### src/rtl/des_sbox_compress_seq.sv
// DES S-box compression stage: 48-bit (E(R) xor K) word in, 32-bit word out.
// One shared lookup datapath evaluates SBOX_PER_CYCLE S-boxes per clock,
// then the result is optionally passed through the DES P permutation.
//
// Handshake: a transfer happens on the rising clock edge where valid and
// ready are both high; valid is never withdrawn by the DUT until that edge,
// data is stable while valid is high, and ready/valid depend on state only.
module des_sbox_compress_seq #(
    parameter int SBOX_PER_CYCLE = 1,
    parameter int APPLY_P        = 1
) (
    input  logic        clk,
    input  logic        reset_n,
    input  logic        in_valid,
    output logic        in_ready,
    input  logic [1:48] in_data,
    output logic        out_valid,
    input  logic        out_ready,
    output logic [1:32] out_data,
    output logic        busy,
    output logic [1:0]  dbg_state
);

    // Only divisors of 8 give a whole number of SUB cycles.
    if (!(SBOX_PER_CYCLE == 1 || SBOX_PER_CYCLE == 2 ||
          SBOX_PER_CYCLE == 4 || SBOX_PER_CYCLE == 8)) begin : g_bad_spc
        $error("des_sbox_compress_seq: SBOX_PER_CYCLE must be 1, 2, 4 or 8");
    end

    // ST_LOAD is the first cycle of the DONE phase: it registers the final
    // (optionally permuted) word so out_data never sees a combinational path.
    localparam logic [1:0] ST_IDLE = 2'd0;
    localparam logic [1:0] ST_SUB  = 2'd1;
    localparam logic [1:0] ST_LOAD = 2'd2;
    localparam logic [1:0] ST_DONE = 2'd3;

    localparam logic [3:0] STEP = 4'(SBOX_PER_CYCLE);

    // Each table holds 64 nibbles indexed by {row, column}; entry 0 is the MSB nibble.
    localparam logic [255:0] S1 = 256'hE4D12FB83A6C5907_0F74E2D1A6CB9538_41E8D62BFC973A50_FC8249175B3EA06D;
    localparam logic [255:0] S2 = 256'hF18E6B34972DC05A_3D47F28EC01A69B5_0E7BA4D158C6932F_D8A13F42B67C05E9;
    localparam logic [255:0] S3 = 256'hA09E63F51DC7B428_D709346A285ECBF1_D6498F30B12C5AE7_1AD069874FE3B52C;
    localparam logic [255:0] S4 = 256'h7DE3069A1285BC4F_D8B56F03472C1AE9_A690CB7DF13E5284_3F06A1D8945BC72E;
    localparam logic [255:0] S5 = 256'h2C417AB6853FD0E9_EB2C47D150FA3986_421BAD78F9C5630E_B8C71E2D6F09A453;
    localparam logic [255:0] S6 = 256'hC1AF92680D34E75B_AF427C9561DE0B38_9EF528C3704A1DB6_432C95FABE17608D;
    localparam logic [255:0] S7 = 256'h4B2EF08D3C975A61_D0B7491AE35C2F86_14BDC37EAF680592_6BD814A7950FE23C;
    localparam logic [255:0] S8 = 256'hD2846FB1A93E50C7_1FD8A374C56B0E92_7B419CE206ADF358_21E74A8DFC90356B;

    // Output bit i (1-based, MSB first) takes input bit P_TBL[i-1].
    localparam int P_TBL [32] = '{16,  7, 20, 21, 29, 12, 28, 17,
                                   1, 15, 23, 26,  5, 18, 31, 10,
                                   2,  8, 24, 14, 32, 27,  3,  9,
                                  19, 13, 30,  6, 22, 11,  4, 25};

    function automatic logic [3:0] sbox_lookup(input logic [2:0] idx, input logic [5:0] b);
        logic [5:0]   ent;
        logic [255:0] tbl;
        ent = {b[5], b[0], b[4:1]};
        case (idx)
            3'd0:    tbl = S1;
            3'd1:    tbl = S2;
            3'd2:    tbl = S3;
            3'd3:    tbl = S4;
            3'd4:    tbl = S5;
            3'd5:    tbl = S6;
            3'd6:    tbl = S7;
            default: tbl = S8;
        endcase
        return tbl[4*(63 - int'(ent)) +: 4];
    endfunction

    function automatic logic [31:0] p_permute(input logic [31:0] x);
        logic [31:0] y;
        y = '0;
        for (int i = 1; i <= 32; i++) begin
            y[32 - i] = x[32 - P_TBL[i-1]];
        end
        return y;
    endfunction

    logic [1:0]  state_q, state_d;
    logic [2:0]  cnt_q, cnt_d;
    logic [47:0] cap_q, cap_d;
    logic [31:0] acc_q, acc_d;
    logic [31:0] out_q, out_d;

    logic [31:0] acc_lkp;
    logic [2:0]  grp;
    logic        last_grp;

    // Evaluate this cycle's S-box groups and merge them into the accumulator.
    always_comb begin
        acc_lkp = acc_q;
        grp     = '0;
        for (int k = 0; k < SBOX_PER_CYCLE; k++) begin
            grp = cnt_q + 3'(k);
            acc_lkp[4*(7 - int'(grp)) +: 4] = sbox_lookup(grp, cap_q[6*(7 - int'(grp)) +: 6]);
        end
    end

    assign last_grp = (({1'b0, cnt_q} + STEP) == 4'd8);

    // Next-state and datapath control.
    always_comb begin
        state_d = state_q;
        cnt_d   = cnt_q;
        cap_d   = cap_q;
        acc_d   = acc_q;
        out_d   = out_q;
        case (state_q)
            ST_IDLE: begin
                if (in_valid) begin
                    cap_d   = in_data;
                    cnt_d   = '0;
                    acc_d   = '0;
                    state_d = ST_SUB;
                end
            end
            ST_SUB: begin
                acc_d = acc_lkp;
                cnt_d = cnt_q + STEP[2:0];
                if (last_grp) begin
                    state_d = ST_LOAD;
                end
            end
            ST_LOAD: begin
                out_d   = (APPLY_P != 0) ? p_permute(acc_q) : acc_q;
                state_d = ST_DONE;
            end
            ST_DONE: begin
                if (out_ready) begin
                    state_d = ST_IDLE;
                end
            end
            default: state_d = ST_IDLE;
        endcase
    end

    // State and datapath registers; reset discards any word in flight.
    always_ff @(posedge clk or negedge reset_n) begin
        if (!reset_n) begin
            state_q <= ST_IDLE;
            cnt_q   <= '0;
            cap_q   <= '0;
            acc_q   <= '0;
            out_q   <= '0;
        end else begin
            state_q <= state_d;
            cnt_q   <= cnt_d;
            cap_q   <= cap_d;
            acc_q   <= acc_d;
            out_q   <= out_d;
        end
    end

    assign in_ready  = (state_q == ST_IDLE);
    assign out_valid = (state_q == ST_DONE);
    assign busy      = (state_q != ST_IDLE);
    assign out_data  = out_q;
    assign dbg_state = state_q;

endmodule
### config.mk
export PLATFORM = asap7
export DESIGN_NAME = des_sbox_compress_seq
export DESIGN_NICKNAME = d
export VERILOG_FILES = /design/src/rtl/des_sbox_compress_seq.sv
export SDC_FILE = /design/constraint.sdc
export NUM_CORES = 1
export LEC_CHECK = 0
export ABC_CLOCK_PERIOD_IN_PS = 360
export BUFFER_PORTS_ARGS = -buffer_cell BUFx4_ASAP7_75t_R
export CAP_MARGIN = 20
export CORE_UTILIZATION = 55
export CORNER = BC
export CTS_BUF_LIST = BUFx8_ASAP7_75t_R
export DETAILED_ROUTE_END_ITERATION = 7
export PLACE_DENSITY_LB_ADDON = 0.1
export SYNTH_ARGS = -nofsm -noshare
export SYNTH_HDL_FRONTEND = slang
export SYNTH_SLANG_ARGS = --single-unit
export TNS_END_PERCENT = 1
### constraint.sdc
# times in ps, capacitances in fF
create_clock -name clk -period 360 [get_ports clk]
set_input_delay 18 -clock clk [delete_from_list [all_inputs] [get_ports clk]]
set_output_delay 18 -clock clk [all_outputs]
set_load 2 [all_outputs]
* Word level (Yosys, flattened, before mapping)
Cells that the tools add are included.
Storage, ports and cells: flip-flop bits (word level) 117, input port bits 52
Operators by class: reductions and logical operators 7, shift operators 4, equality and inequality tests 13, multiply operators 1, add/subtract/negate cells 5, mux-type cells 10
Operators by type and width (count):
- $pmux 256 s7 | 1
- $shiftx 256x9->4 | 1
- $pmux 32 s2 | 1
- $shiftx 48x32->6 | 1
- $neg 6->33 | 1
- $shift 4x33->32 const A | 1
- $shiftx 4x33->32 | 1
- $bwmux 32 | 1
- $mux 32 | 1
- $eq 3x3->1 const B | 3
- $pmux 2 s4 | 1
- $mul 3x4->7 const A | 1
- $sub 6x6->7 const A | 1
- $eq 3x2->1 const B | 2
- $mux 2 | 3
- $pmux 3 s2 | 1
- $add 3x1->4 const B | 1
- $eq 2x2->1 const B | 2
- $eq 4x4->1 const B | 1
- $ne 2x2->1 const B | 2
- $reduce_and 2->1 | 2
- $reduce_bool 2->1 | 2
- $sub 3x3->4 const A | 1
- $add 3x1->3 const B | 1
- 7 further kinds | 7

* Depth between registers and ports, before layout
Gate-level depths: netlist of run 1.
word-level depth 8, gate-level depth with buffers 16, depth with buffers taken out 11

* Worst setup path before layout of run 1
Ideal clock, no wire load.
path type register to register, from register cnt_q[2], to register acc_q[31], data arrival time 359.7 ps, setup time 14.7 ps, path slack -14.5 ps, path buffers 5, required time 345.3 ps, cell stages (with the launch flop) 15, clock period less this slack 374.5 ps, path through DFFASRHQNx1 > BUFx6f > INVx1 > BUFx3 > BUFx2 > BUFx2 > BUFx2 > FAx1 > AND2x2 > OR4x1 > OA211x2 > OR3x1 > AND4x1 > AOI21x1 > OA21x2
Between the ends: cells in the longest elaborated chain, start to end 8, elaborated cells between the ends (all ways) 18, those cells by class add/sub: 3; mul: 1; eq/ne: 6; shift: 4; mux: 3; reduce/logical: 1
RTL lines:
- start: declaration | RTL line 82 | logic [2:0] cnt_q, cnt_d;
- start signal: assignment | RTL line 149 | cnt_q <= cnt_d;
- $sub 3x3->4 | RTL line 97 | acc_lkp[4*(7 - int'(grp)) +: 4] = sbox_lookup(grp, cap_q[6*(7 - int'(grp)) +: 6]);
- $mul 3x4->7 | RTL line 97
- $shiftx 48x32->6 | RTL line 97
- $sub 6x6->7 | RTL line 69 | return tbl[4*(63 - int'(ent)) +: 4];
- $shiftx 256x9->4 | RTL line 69
- $shiftx 4x33->32 | RTL line 97
- $bwmux 32 (*) | RTL line 97
- $pmux 32 s2 (*) | RTL line 110 | case (state_q)
- end signal: assignment | RTL line 145 | acc_q <= '0;
- end signal: assignment | RTL line 151 | acc_q <= acc_d;
- end: declaration | RTL line 84 | logic [31:0] acc_q, acc_d;
Mark *: on every way between the ends. The rest lies on a longest branch, timed or not. A chain may end at the register's enable or synchronous reset.

* Worst setup path after layout of run 1
from register cnt_q[0], to register acc_q[17]
The elaborated chain is that of the path after synthesis.

==> impl_metrics.ini, run 1 <==
[place]
place_area_um2 = 173.3
port_buffers = 88
dp_hpwl_um = 3454
place_congestion = 0.7202

[logic_synthesis]
ys_warn_count = 1
yosys.area.top_type = DFFASRHQNx1
syn-cell-area_um2 = 148.5
seq_area_frac_synth_pct = 29.86
synth_flop_cell = DFFASRHQNx1
synth_seq_cells = 117
syn_area_per_cell_um2 = 0.1239
synthTopCellsByArea = DFFASRHQNx1 (30%), AO21x1 (8.5%), OA21x2 (7.0%)
synth_top_area_share_pct = 29.86
post-synth-top-count-cell = AO21x1
async_flop_share_pct = 100.0
yosys-top-cells-count = AO21x1 (144), DFFASRHQNx1 (117), BUFx2 (105), OA21x2 (102), AND2x2 (74)
synth.distinct_cells = 46
synthCells = 1199

[route]
routed_wl_um = 4900
wire_per_inst_um = 2.821
drcViolationCount = 0
via_count = 14590
dr.pass1.iters = 4
viasPerCell = 8.400
drtIter0Drc = 429
drtAntennaViolNets = 0

[grt]
grt.overflow.total = 0
grt_usage_pct = 16.76
grt_max_degree = 73
grt_pass1_vias = 12660
grt_first_pass_wirelength_um = 7174

[setup_path]
worstSetupStartpointType = flip-flop
startpoint = cnt_q[0]
regToRegSetupSlack_ps = -8
cpPeakStageDelay_ps = 42
cp_common_cell = BUFx6f
endpoint = acc_q[17]
regToRegEndpoint = acc_q[17]
r2r_cells = 16
cp_slowest_cell = DFFASRHQNx1
critical_path_arrival_ps = 410
critPathMaxFanout = 9
critPathKind = reg2reg
path_cells = BUFx6f, OR2x2, OA211x2, BUFx3, AO211x2, OA21x2, BUFx6f, BUFx6f, OR4x1, AO21x1, OAI21x1, AO221x1, AND4x1, AOI21x1, BUFx6f, OA21x2
critical_path_required_ps = 402
crit_path_end_kind = flip-flop
reg2reg_from = cnt_q[0]

[clock_network]
cts_buffers = 17
cts.path.max_buffers = 2
worstSkewPairLatency_ps = 50
cts_root_buf = BUFx8
path_clk_slew_ps = 13
clock_sinks = 117
htree_num_levels = 4
tritoncts = built

[sta]
worst_slew_pin_slew_ps = 218.3
fin_skew_ps = 6.054
finalSetupViolCount = 32
setup_ws_ps = -8.314
period_share_pct = 102.3
max_slew_margin_pct = 31.79
finalMaxSlewViolations = 0
hold_viol_final = 0
rsz0062_at_grt = yes
fin_crit_ps = 368.3
max_freq_mhz = 2715

[floorplan]
die_area_um2 = 339.7
core_region_area_um2 = 265.1
die_h_um = 18.43
rows = 60
initial_utilization_pct = 56.03
ios = 89
die_w_um = 18.43

[hold_path]
min_path_type = in2reg

[cells_and_area]
seqCellArea_um2 = 44.35
nFillCells = 1424
antenna_cells = 0
drive_above_1_share_pct = 44.16
multi_input_area_um2 = 92.23
nets = 1658
postLayoutCellArea_um2 = 189.5
synthToLayoutAreaGrowth_pct = 27.60

[status]
status = complete, but fails checks
violations = negative setup slack

[job]
cap_viol_max_count = 0
-- through the flow --
stage | util (%) | TNS [ps] | hold WS, ps | setup slack [ps] | std cells
after detailed placement | 65.37 | -246.7 | 31.03 | -16.25 | 1564
after global routing | 71.49 | -300.7 | 1.255 | -13.04 | 1737
after CTS | 70.39 | -18.30 | 0.5244 | -1.834 | 1710
final | 71.49 | -167.5 | 3.427 | -8.314 | 1737
after global placement | 65.37 | -179.8 | 30.70 | -13.77 | 1564
after floorplan | - | -3.883 | 1.097 | -0.6274 | 1315
-- cells by family (layout without fill, tap and decap cells) --
family	after synthesis	count (layout)	share of synthesized area, %
buf+inv	194	495	8.522
fa+ha+maj	2	2	0.2258
other cells	1	117	0.02945
flops	117	117	29.86
simple gates	424	425	25.92
compound gates	452	452	34.47
xor+xnor	9	9	0.9719
-- placed cells by master, fill, tap and decap left out, types with 6 or more instances in the layout --
master / instances
NOR2x1: 66
BUFx2: 101
OR3x1: 66
BUFx4: 88
AO221x1: 31
AO32x1: 27
OR4x1: 32
AO31x2: 9
AOI21x1: 20
OAI21x1: 33
OA211x2: 46
AND3x1: 63
AOI211x1: 10
BUFx4f: 6
OA21x2: 102
BUFx3: 153
AO21x1: 142
XNOR2x2: 9
NAND2x1: 64
TIEHIx1: 117
BUFx8: 17
AND2x2: 71
BUFx6f: 44
OR2x2: 19
DFFASRHQNx1: 117
INVx1: 70
AND4x1: 21
-- worst max-delay path: cells and delay by family, from the launching register on --
family | cells | cell delay [ps]
buffers and inverters | 5 | 82
and+or+nand+nor | 3 | 66
AOI/OAI and AO/OA | 8 | 160
DFF | 1 | 42
-- per-layer routing --
metal	wire (um)	track usage, %
M2	1395	35.83
M6	18	0.03621
M3	2384	34.36
M5	233	5.018
M7	12	0.3970
M4	855	6.696
-- sequential cells by signal (all words and copies together) (netlist names) --
name	flops
cnt_q	3
acc_q	32
dbg_state	2
cap_q	48
out_data	32
-- final cells by class --
class	instances	share of cell area (%)
flip-flops and latches	117	23.41
repair buffers	393	19.58
clock inverters	14	0.5617
well taps	120	1.847
multi-input cells	888	48.67
tie cells	117	2.701
clock buffers	17	1.570
inverters	71	1.662
-- how the worst min path moves through the flow --
stage | slack (ps) | startpoint | depth (start not counted) | endpoint
4_1_cts | 0.5 | out_ready | 4 | dbg_state[1]
3_5_place_dp | 31 | out_ready | 2 | dbg_state[0]
6_report | 3 | out_ready | 4 | dbg_state[1]
5_1_grt | 1 | out_ready | 4 | dbg_state[1]
3_3_place_gp | 31 | out_ready | 2 | dbg_state[0]
2_1_floorplan | 1 | reset_n | 0 | acc_q[0]
-- timing repair --
action	in CTS	in global routing
pin swaps	12	11
setup buffers	17	23
hold buffers	97	1
gates resized for setup	16	8
hold endpoints to repair	85	6
endpoints found under the setup margin	32	32
cloned	1	3
Power of run 1 is left out: the tool's default activity adds up to more than one toggle a clock period on the data nets, which glitch-free logic cannot reach.
==> run 2: changes to the inputs <==
--- a/config.mk
+++ b/config.mk
@@ -5,12 +5,11 @@
 export SDC_FILE = /design/constraint.sdc
 export NUM_CORES = 1
 export LEC_CHECK = 0
-export ABC_CLOCK_PERIOD_IN_PS = 360
+export ABC_CLOCK_PERIOD_IN_PS = 340
 export BUFFER_PORTS_ARGS = -buffer_cell BUFx4_ASAP7_75t_R
 export CAP_MARGIN = 20
-export CORE_UTILIZATION = 55
+export CORE_UTILIZATION = 35
 export CORNER = BC
-export CTS_BUF_LIST = BUFx8_ASAP7_75t_R
 export DETAILED_ROUTE_END_ITERATION = 7
 export PLACE_DENSITY_LB_ADDON = 0.1
 export SYNTH_ARGS = -nofsm -noshare
==> constraint.sdc (replaced) <==
# times in ps, capacitances in fF
create_clock -name clk -period 340 [get_ports clk]
set_input_delay 17 -clock clk [delete_from_list [all_inputs] [get_ports clk]]
set_output_delay 17 -clock clk [all_outputs]
set_load 2 [all_outputs]
==> run 2 against run 1 <==
  * The run still ends with negative setup slack unresolved
  * Hold slack lost 0.51 ps
  * Utilization is 23 points lower
  * Sequential share of layout area is 1.4 points lower
  * Critical path type unchanged
  * Highest routed layer is now M6
==> impl_metrics.ini, run 2 (synthesis results as in run 1) <==
[cells_and_area]
drive_above_1_share_pct = 48.34
nets = 1786
antenna_cells = 0
max_flop_register = cap_q
final_common_cell = BUFx3
final_cell_mix = BUFx3 (200), BUFx2 (181), AO21x1 (142)
largest_reg_flops = 48
synthToLayoutAreaGrowth_pct = 35.83

[sta]
finalMaxSlewViolations = 0
rsz0062_at_grt = yes
setup_ws_ps = -36.32
fin_skew_ps = 9.026
holdWs_ps = 2.920
period_share_pct = 110.7
fin_crit_ps = 376.3
max_slew_margin_pct = 34.53
max_freq_mhz = 2657
setup_tns_ps = -1041
finalSetupViolCount = 32
hold_viol_final = 0
worst_slew_pin_slew_ps = 209.5

[status]
status = complete, but fails checks
violations = negative setup slack

[clock_network]
tritoncts = built
worstSkewPairLatency_ps = 69
path_clk_slew_ps = 12
htree_num_levels = 4
cts_root_buf = BUFx4
cts.path.max_buffers = 2
cts_buffers = 17
clock_sinks = 117

[grt]
grt.overflow.total = 0
grt_pass1_vias = 13140
grt_first_pass_wirelength_um = 7863
grt_max_degree = 54
grt_usage_pct = 12.64

[place]
port_buffers = 88
pre_cts_ws_ps = -38.91
place_congestion = 0.6996
dp_hpwl_um = 4013

[floorplan]
core_region_area_um2 = 415.5
die_area_um2 = 510.7
die_w_um = 22.60
initial_utilization_pct = 35.74
ios = 89
die_h_um = 22.60
rows = 75

[setup_path]
critPathMaxFanout = 13
regToRegSetupSlack_ps = -36
critical_path_required_ps = 388
path_cells = BUFx6f, BUFx4f, AND3x1, NOR2x1, BUFx3, AOI21x1, BUFx6f, OR3x1, BUFx3, AOI221x1, OR4x1, OA211x2, OR3x1, AND4x1, AOI21x1, OA21x2
cp_slowest_cell = DFFASRHQNx1
r2r_cells = 16
regToRegEndpoint = acc_q[3]
cpPeakStageDelay_ps = 48
crit_path_end_kind = flip-flop
worstSetupStartpointType = flip-flop
reg2reg_from = cnt_q[0]
critical_path_arrival_ps = 424
critPathKind = reg2reg

[hold_path]
min_from = in_data[23]
hold_end = cap_q[25]
hold_path_depth = 5
min_path_type = in2reg

[route]
wire_per_inst_um = 2.864
drcViolationCount = 0
drtIter0Drc = 490
via_count = 14890
dr.pass1.iters = 4
drtAntennaViolNets = 0
routed_wl_um = 5430
viasPerCell = 7.852

[job]
cap_viol_max_count = 0
[run 2: cell types whose count changed in the layout (fill, tap and decap cells not counted), moves of 2 or more]
| cell | delta |
|---|---|
| BUFx2 | +80 |
| BUFx3 | +47 |
| BUFx10 | +16 |
| BUFx8 | -14 |
| BUFx6f | +8 |
| INVx2 | -4 |
| AND2x2 | -2 |
| AND2x4 | +2 |
| INVx4 | -2 |
[run 2: cell type report]
cell class	instances	area (um2)
multi-input combinational	887	92.16
tap	150	4.374
sequential	117	44.35
fill	2215	213.8
tie	117	5.118
timing repair buffer	522	47.73
inverter	71	3.164
clock buffer	25	4.257
clock inverter	7	0.5686
[run 2: worst max path at each step]
stage / startpoint / to / slack, ps / cells past startpoint
after floorplan: cnt_q[0] / acc_q[31] / -19 / 13
after CTS: cnt_q[0] / acc_q[3] / -27 / 14
after detailed placement: cnt_q[0] / acc_q[15] / -39 / 13
after global routing: cnt_q[2] / acc_q[1] / -42 / 13
after global placement: cnt_q[0] / acc_q[7] / -35 / 13
final: cnt_q[0] / acc_q[3] / -36 / 16
[run 2: per-stage QoR]
stage | instance area (um2) | std cells | util [%]
floorplan | 154.4 | 1315 | -
global placement | 181.6 | 1670 | 43.69
detailed placement | 181.6 | 1670 | 43.69
CTS | 199.3 | 1867 | 47.95
global route | 201.7 | 1896 | 48.55
finish | 201.7 | 1896 | 48.55
[run 2: critical path: cells and delay by family, from the launching register on]
family / cells / cell delay [ps]
simple gates: 6 / 110
compound gates: 5 / 103
flops: 1 / 48
buf+inv: 5 / 86
[run 2: per-layer routing]
layer  vias up  part of all wire (%)  wire [um]  global-route usage (%)
M7           -                     0          0                       0
M6           0                 0.018          1                       0
M5           4                   3.6        196                   3.359
M4         170                    13        684                   4.508
M3        1241                    49       2666                   25.83
M2        8171                    35       1880                   27.90
M1        5302                     -          -                       -
[run 2: what timing repair did]
| action | CTS | global route |
|---|---|---|
| setup endpoints to repair | 32 | 32 |
| hold endpoints to repair | 106 | 24 |
| hold buffers | 151 | 24 |
| setup buffers | 13 | 5 |
| pin swaps | 30 | 9 |
| resized for setup | 19 | 9 |
| cloned | 1 | 0 |
Power of run 2 is left out for the same reason.
==> run 3: changes to the inputs <==
--- a/config.mk
+++ b/config.mk
@@ -5,7 +5,7 @@
 export SDC_FILE = /design/constraint.sdc
 export NUM_CORES = 1
 export LEC_CHECK = 0
-export ABC_CLOCK_PERIOD_IN_PS = 340
+export ABC_CLOCK_PERIOD_IN_PS = 411
 export BUFFER_PORTS_ARGS = -buffer_cell BUFx4_ASAP7_75t_R
 export CAP_MARGIN = 20
 export CORE_UTILIZATION = 35
==> constraint.sdc (replaced) <==
# times in ps, capacitances in fF
create_clock -name clk -period 411 [get_ports clk]
set_input_delay 20.55 -clock clk [delete_from_list [all_inputs] [get_ports clk]]
set_output_delay 20.55 -clock clk [all_outputs]
set_load 2 [all_outputs]
==> run 3 against run 2 <==
  * The flow now finishes without violations
  * Flip-flop and latch count unchanged
  * Register-to-register slack improved by 41 ps
  * Critical path depth decreased by 2
  * Critical path type unchanged
==> impl_metrics.ini, run 3 (synthesis results as in run 1) <==
[sta]
finalSetupViolCount = 0
fin_crit_ps = 405.9
hold_viol_final = 0
period_share_pct = 98.77
rsz0062_at_grt = no
fin_skew_ps = 7.467
setup_tns_ps = 0
finalMaxSlewViolations = 0
setup_ws_ps = 5.074
max_freq_mhz = 2464
max_slew_margin_pct = 52.65
worst_slew_pin_slew_ps = 151.5

[clock_network]
tritoncts = built
path_clk_slew_ps = 12
cts.path.max_buffers = 2
clock_sinks = 117
htree_num_levels = 4
worstSkewPairLatency_ps = 68
cts_buffers = 17
cts_root_buf = BUFx4

[floorplan]
initial_utilization_pct = 35.74
core_region_area_um2 = 415.5
rows = 75
die_w_um = 22.60
die_area_um2 = 510.7
die_h_um = 22.60
ios = 89

[setup_path]
cp_num_cells = 14
critPathKind = reg2reg
cpPeakStageDelay_ps = 46
regToRegSetupSlack_ps = 5
critical_path_required_ps = 461
worstSetupStartpointType = flip-flop
cp_top_family = compound AO/OA/AOI/OAI gates
reg2reg_from = cnt_q[0]
startpoint = cnt_q[0]
cp_slowest_cell = DFFASRHQNx1
path_cells = BUFx6f, AND2x2, AO22x2, AOI211x1, BUFx5, NAND2x1, BUFx3, OA22x2, OA211x2, OR5x1, AO221x1, AND4x1, AOI21x1, OA21x2
regToRegEndpoint = acc_q[1]
critPathMaxFanout = 15
crit_path_end_kind = flip-flop
r2r_cells = 14
critical_path_arrival_ps = 456
path_buf_inv = 3

[cells_and_area]
nets = 1590
largest_reg_flops = 48
max_flop_register = cap_q
seqCellArea_um2 = 44.35
multi_input_area_um2 = 91.59
final_common_cell = BUFx2
final_cell_mix = BUFx2 (152), AO21x1 (144), DFFASRHQNx1 (117), TIEHIx1 (117), OA21x2 (102)
nFillCells = 2201
synthToLayoutAreaGrowth_pct = 22.77
stdcell_count = 1699
antenna_cells = 0
drive_above_1_share_pct = 41.32

[route]
wire_per_inst_um = 3.058
drcViolationCount = 0
dr.pass1.iters = 4
viasPerCell = 8.257
drtIter0Drc = 375
drtAntennaViolNets = 0
routed_wl_um = 5195
via_count = 14030

[grt]
grt_usage_pct = 12.19
grt_first_pass_wirelength_um = 7585
grt_pass1_vias = 12440
grt_max_degree = 46
grt.overflow.total = 0

[place]
dpl.cell_count = 1516
place_congestion = 0.6810
pre_cts_ws_ps = 5.865
dp_hpwl_um = 3687
port_buffers = 88

[job]
cap_viol_max_count = 0

[hold_path]
min_from = out_ready
min_path_type = in2reg
hold_end = dbg_state[1]
hold_path_depth = 5

[status]
status = complete, no violations
-- run 3: per-layer routing --
layer | global-route usage (%) | vias up | share of wire, % | wire length, um
M6 | 0 | 2 | 0 | 0
M4 | 3.990 | 194 | 12 | 614
M7 | 0.08846 | - | 0.077 | 4
M3 | 24.46 | 1231 | 48 | 2497
M1 | - | 4909 | - | -
M2 | 27.64 | 7690 | 36 | 1872
M5 | 3.375 | 2 | 4.0 | 206
-- run 3: area by class of cell --
type / instances / share of cell area [%]
clock buffer: 25 / 2.567
clock inverter: 6 / 0.2639
inverter: 71 / 1.727
multi-input combinational: 887 / 50.24
sequential: 117 / 24.33
tap: 150 / 2.399
tie: 117 / 2.807
timing repair buffer: 326 / 15.67
-- run 3: worst max path at each step --
stage                 to  slack (ps)
2_1_floorplan  acc_q[31]          37
3_3_place_gp   acc_q[29]           6
3_5_place_dp   acc_q[13]           6
4_1_cts        acc_q[29]           5
5_1_grt        acc_q[29]         0.5
6_report        acc_q[1]           5
-- run 3: worst register-to-register path, stage delays in order (launching register included) --
cell and delay (ps):
DFFASRHQNx1 46, BUFx6f 21, AND2x2 28, AO22x2 26, AOI211x1 22, BUFx5 31
NAND2x1 14, BUFx3 22, OA22x2 28, OA211x2 24, OR5x1 33, AO221x1 26
AND4x1 16, AOI21x1 26, OA21x2 28
-- run 3: what timing repair did --
item                                    in CTS  in global routing
gates resized for setup                      0                  5
endpoints found under the setup margin       0                 16
endpoints found under the hold margin      105                  1
hold buffers                               149                  1
setup buffers                                0                  2
-- run 3: per-stage QoR --
stage | util, % | area, um2 | hold WS [ps]
final | 43.88 | 182.3 | 3.256
after global routing | 43.88 | 182.3 | 0.6757
after CTS | 43.79 | 182.0 | 0.04344
after detailed placement | 39.93 | 165.9 | 33.70
after global placement | 39.93 | 165.9 | 32.66
after floorplan | - | 153.6 | 3.647
Power of run 3 is left out for the same reason.
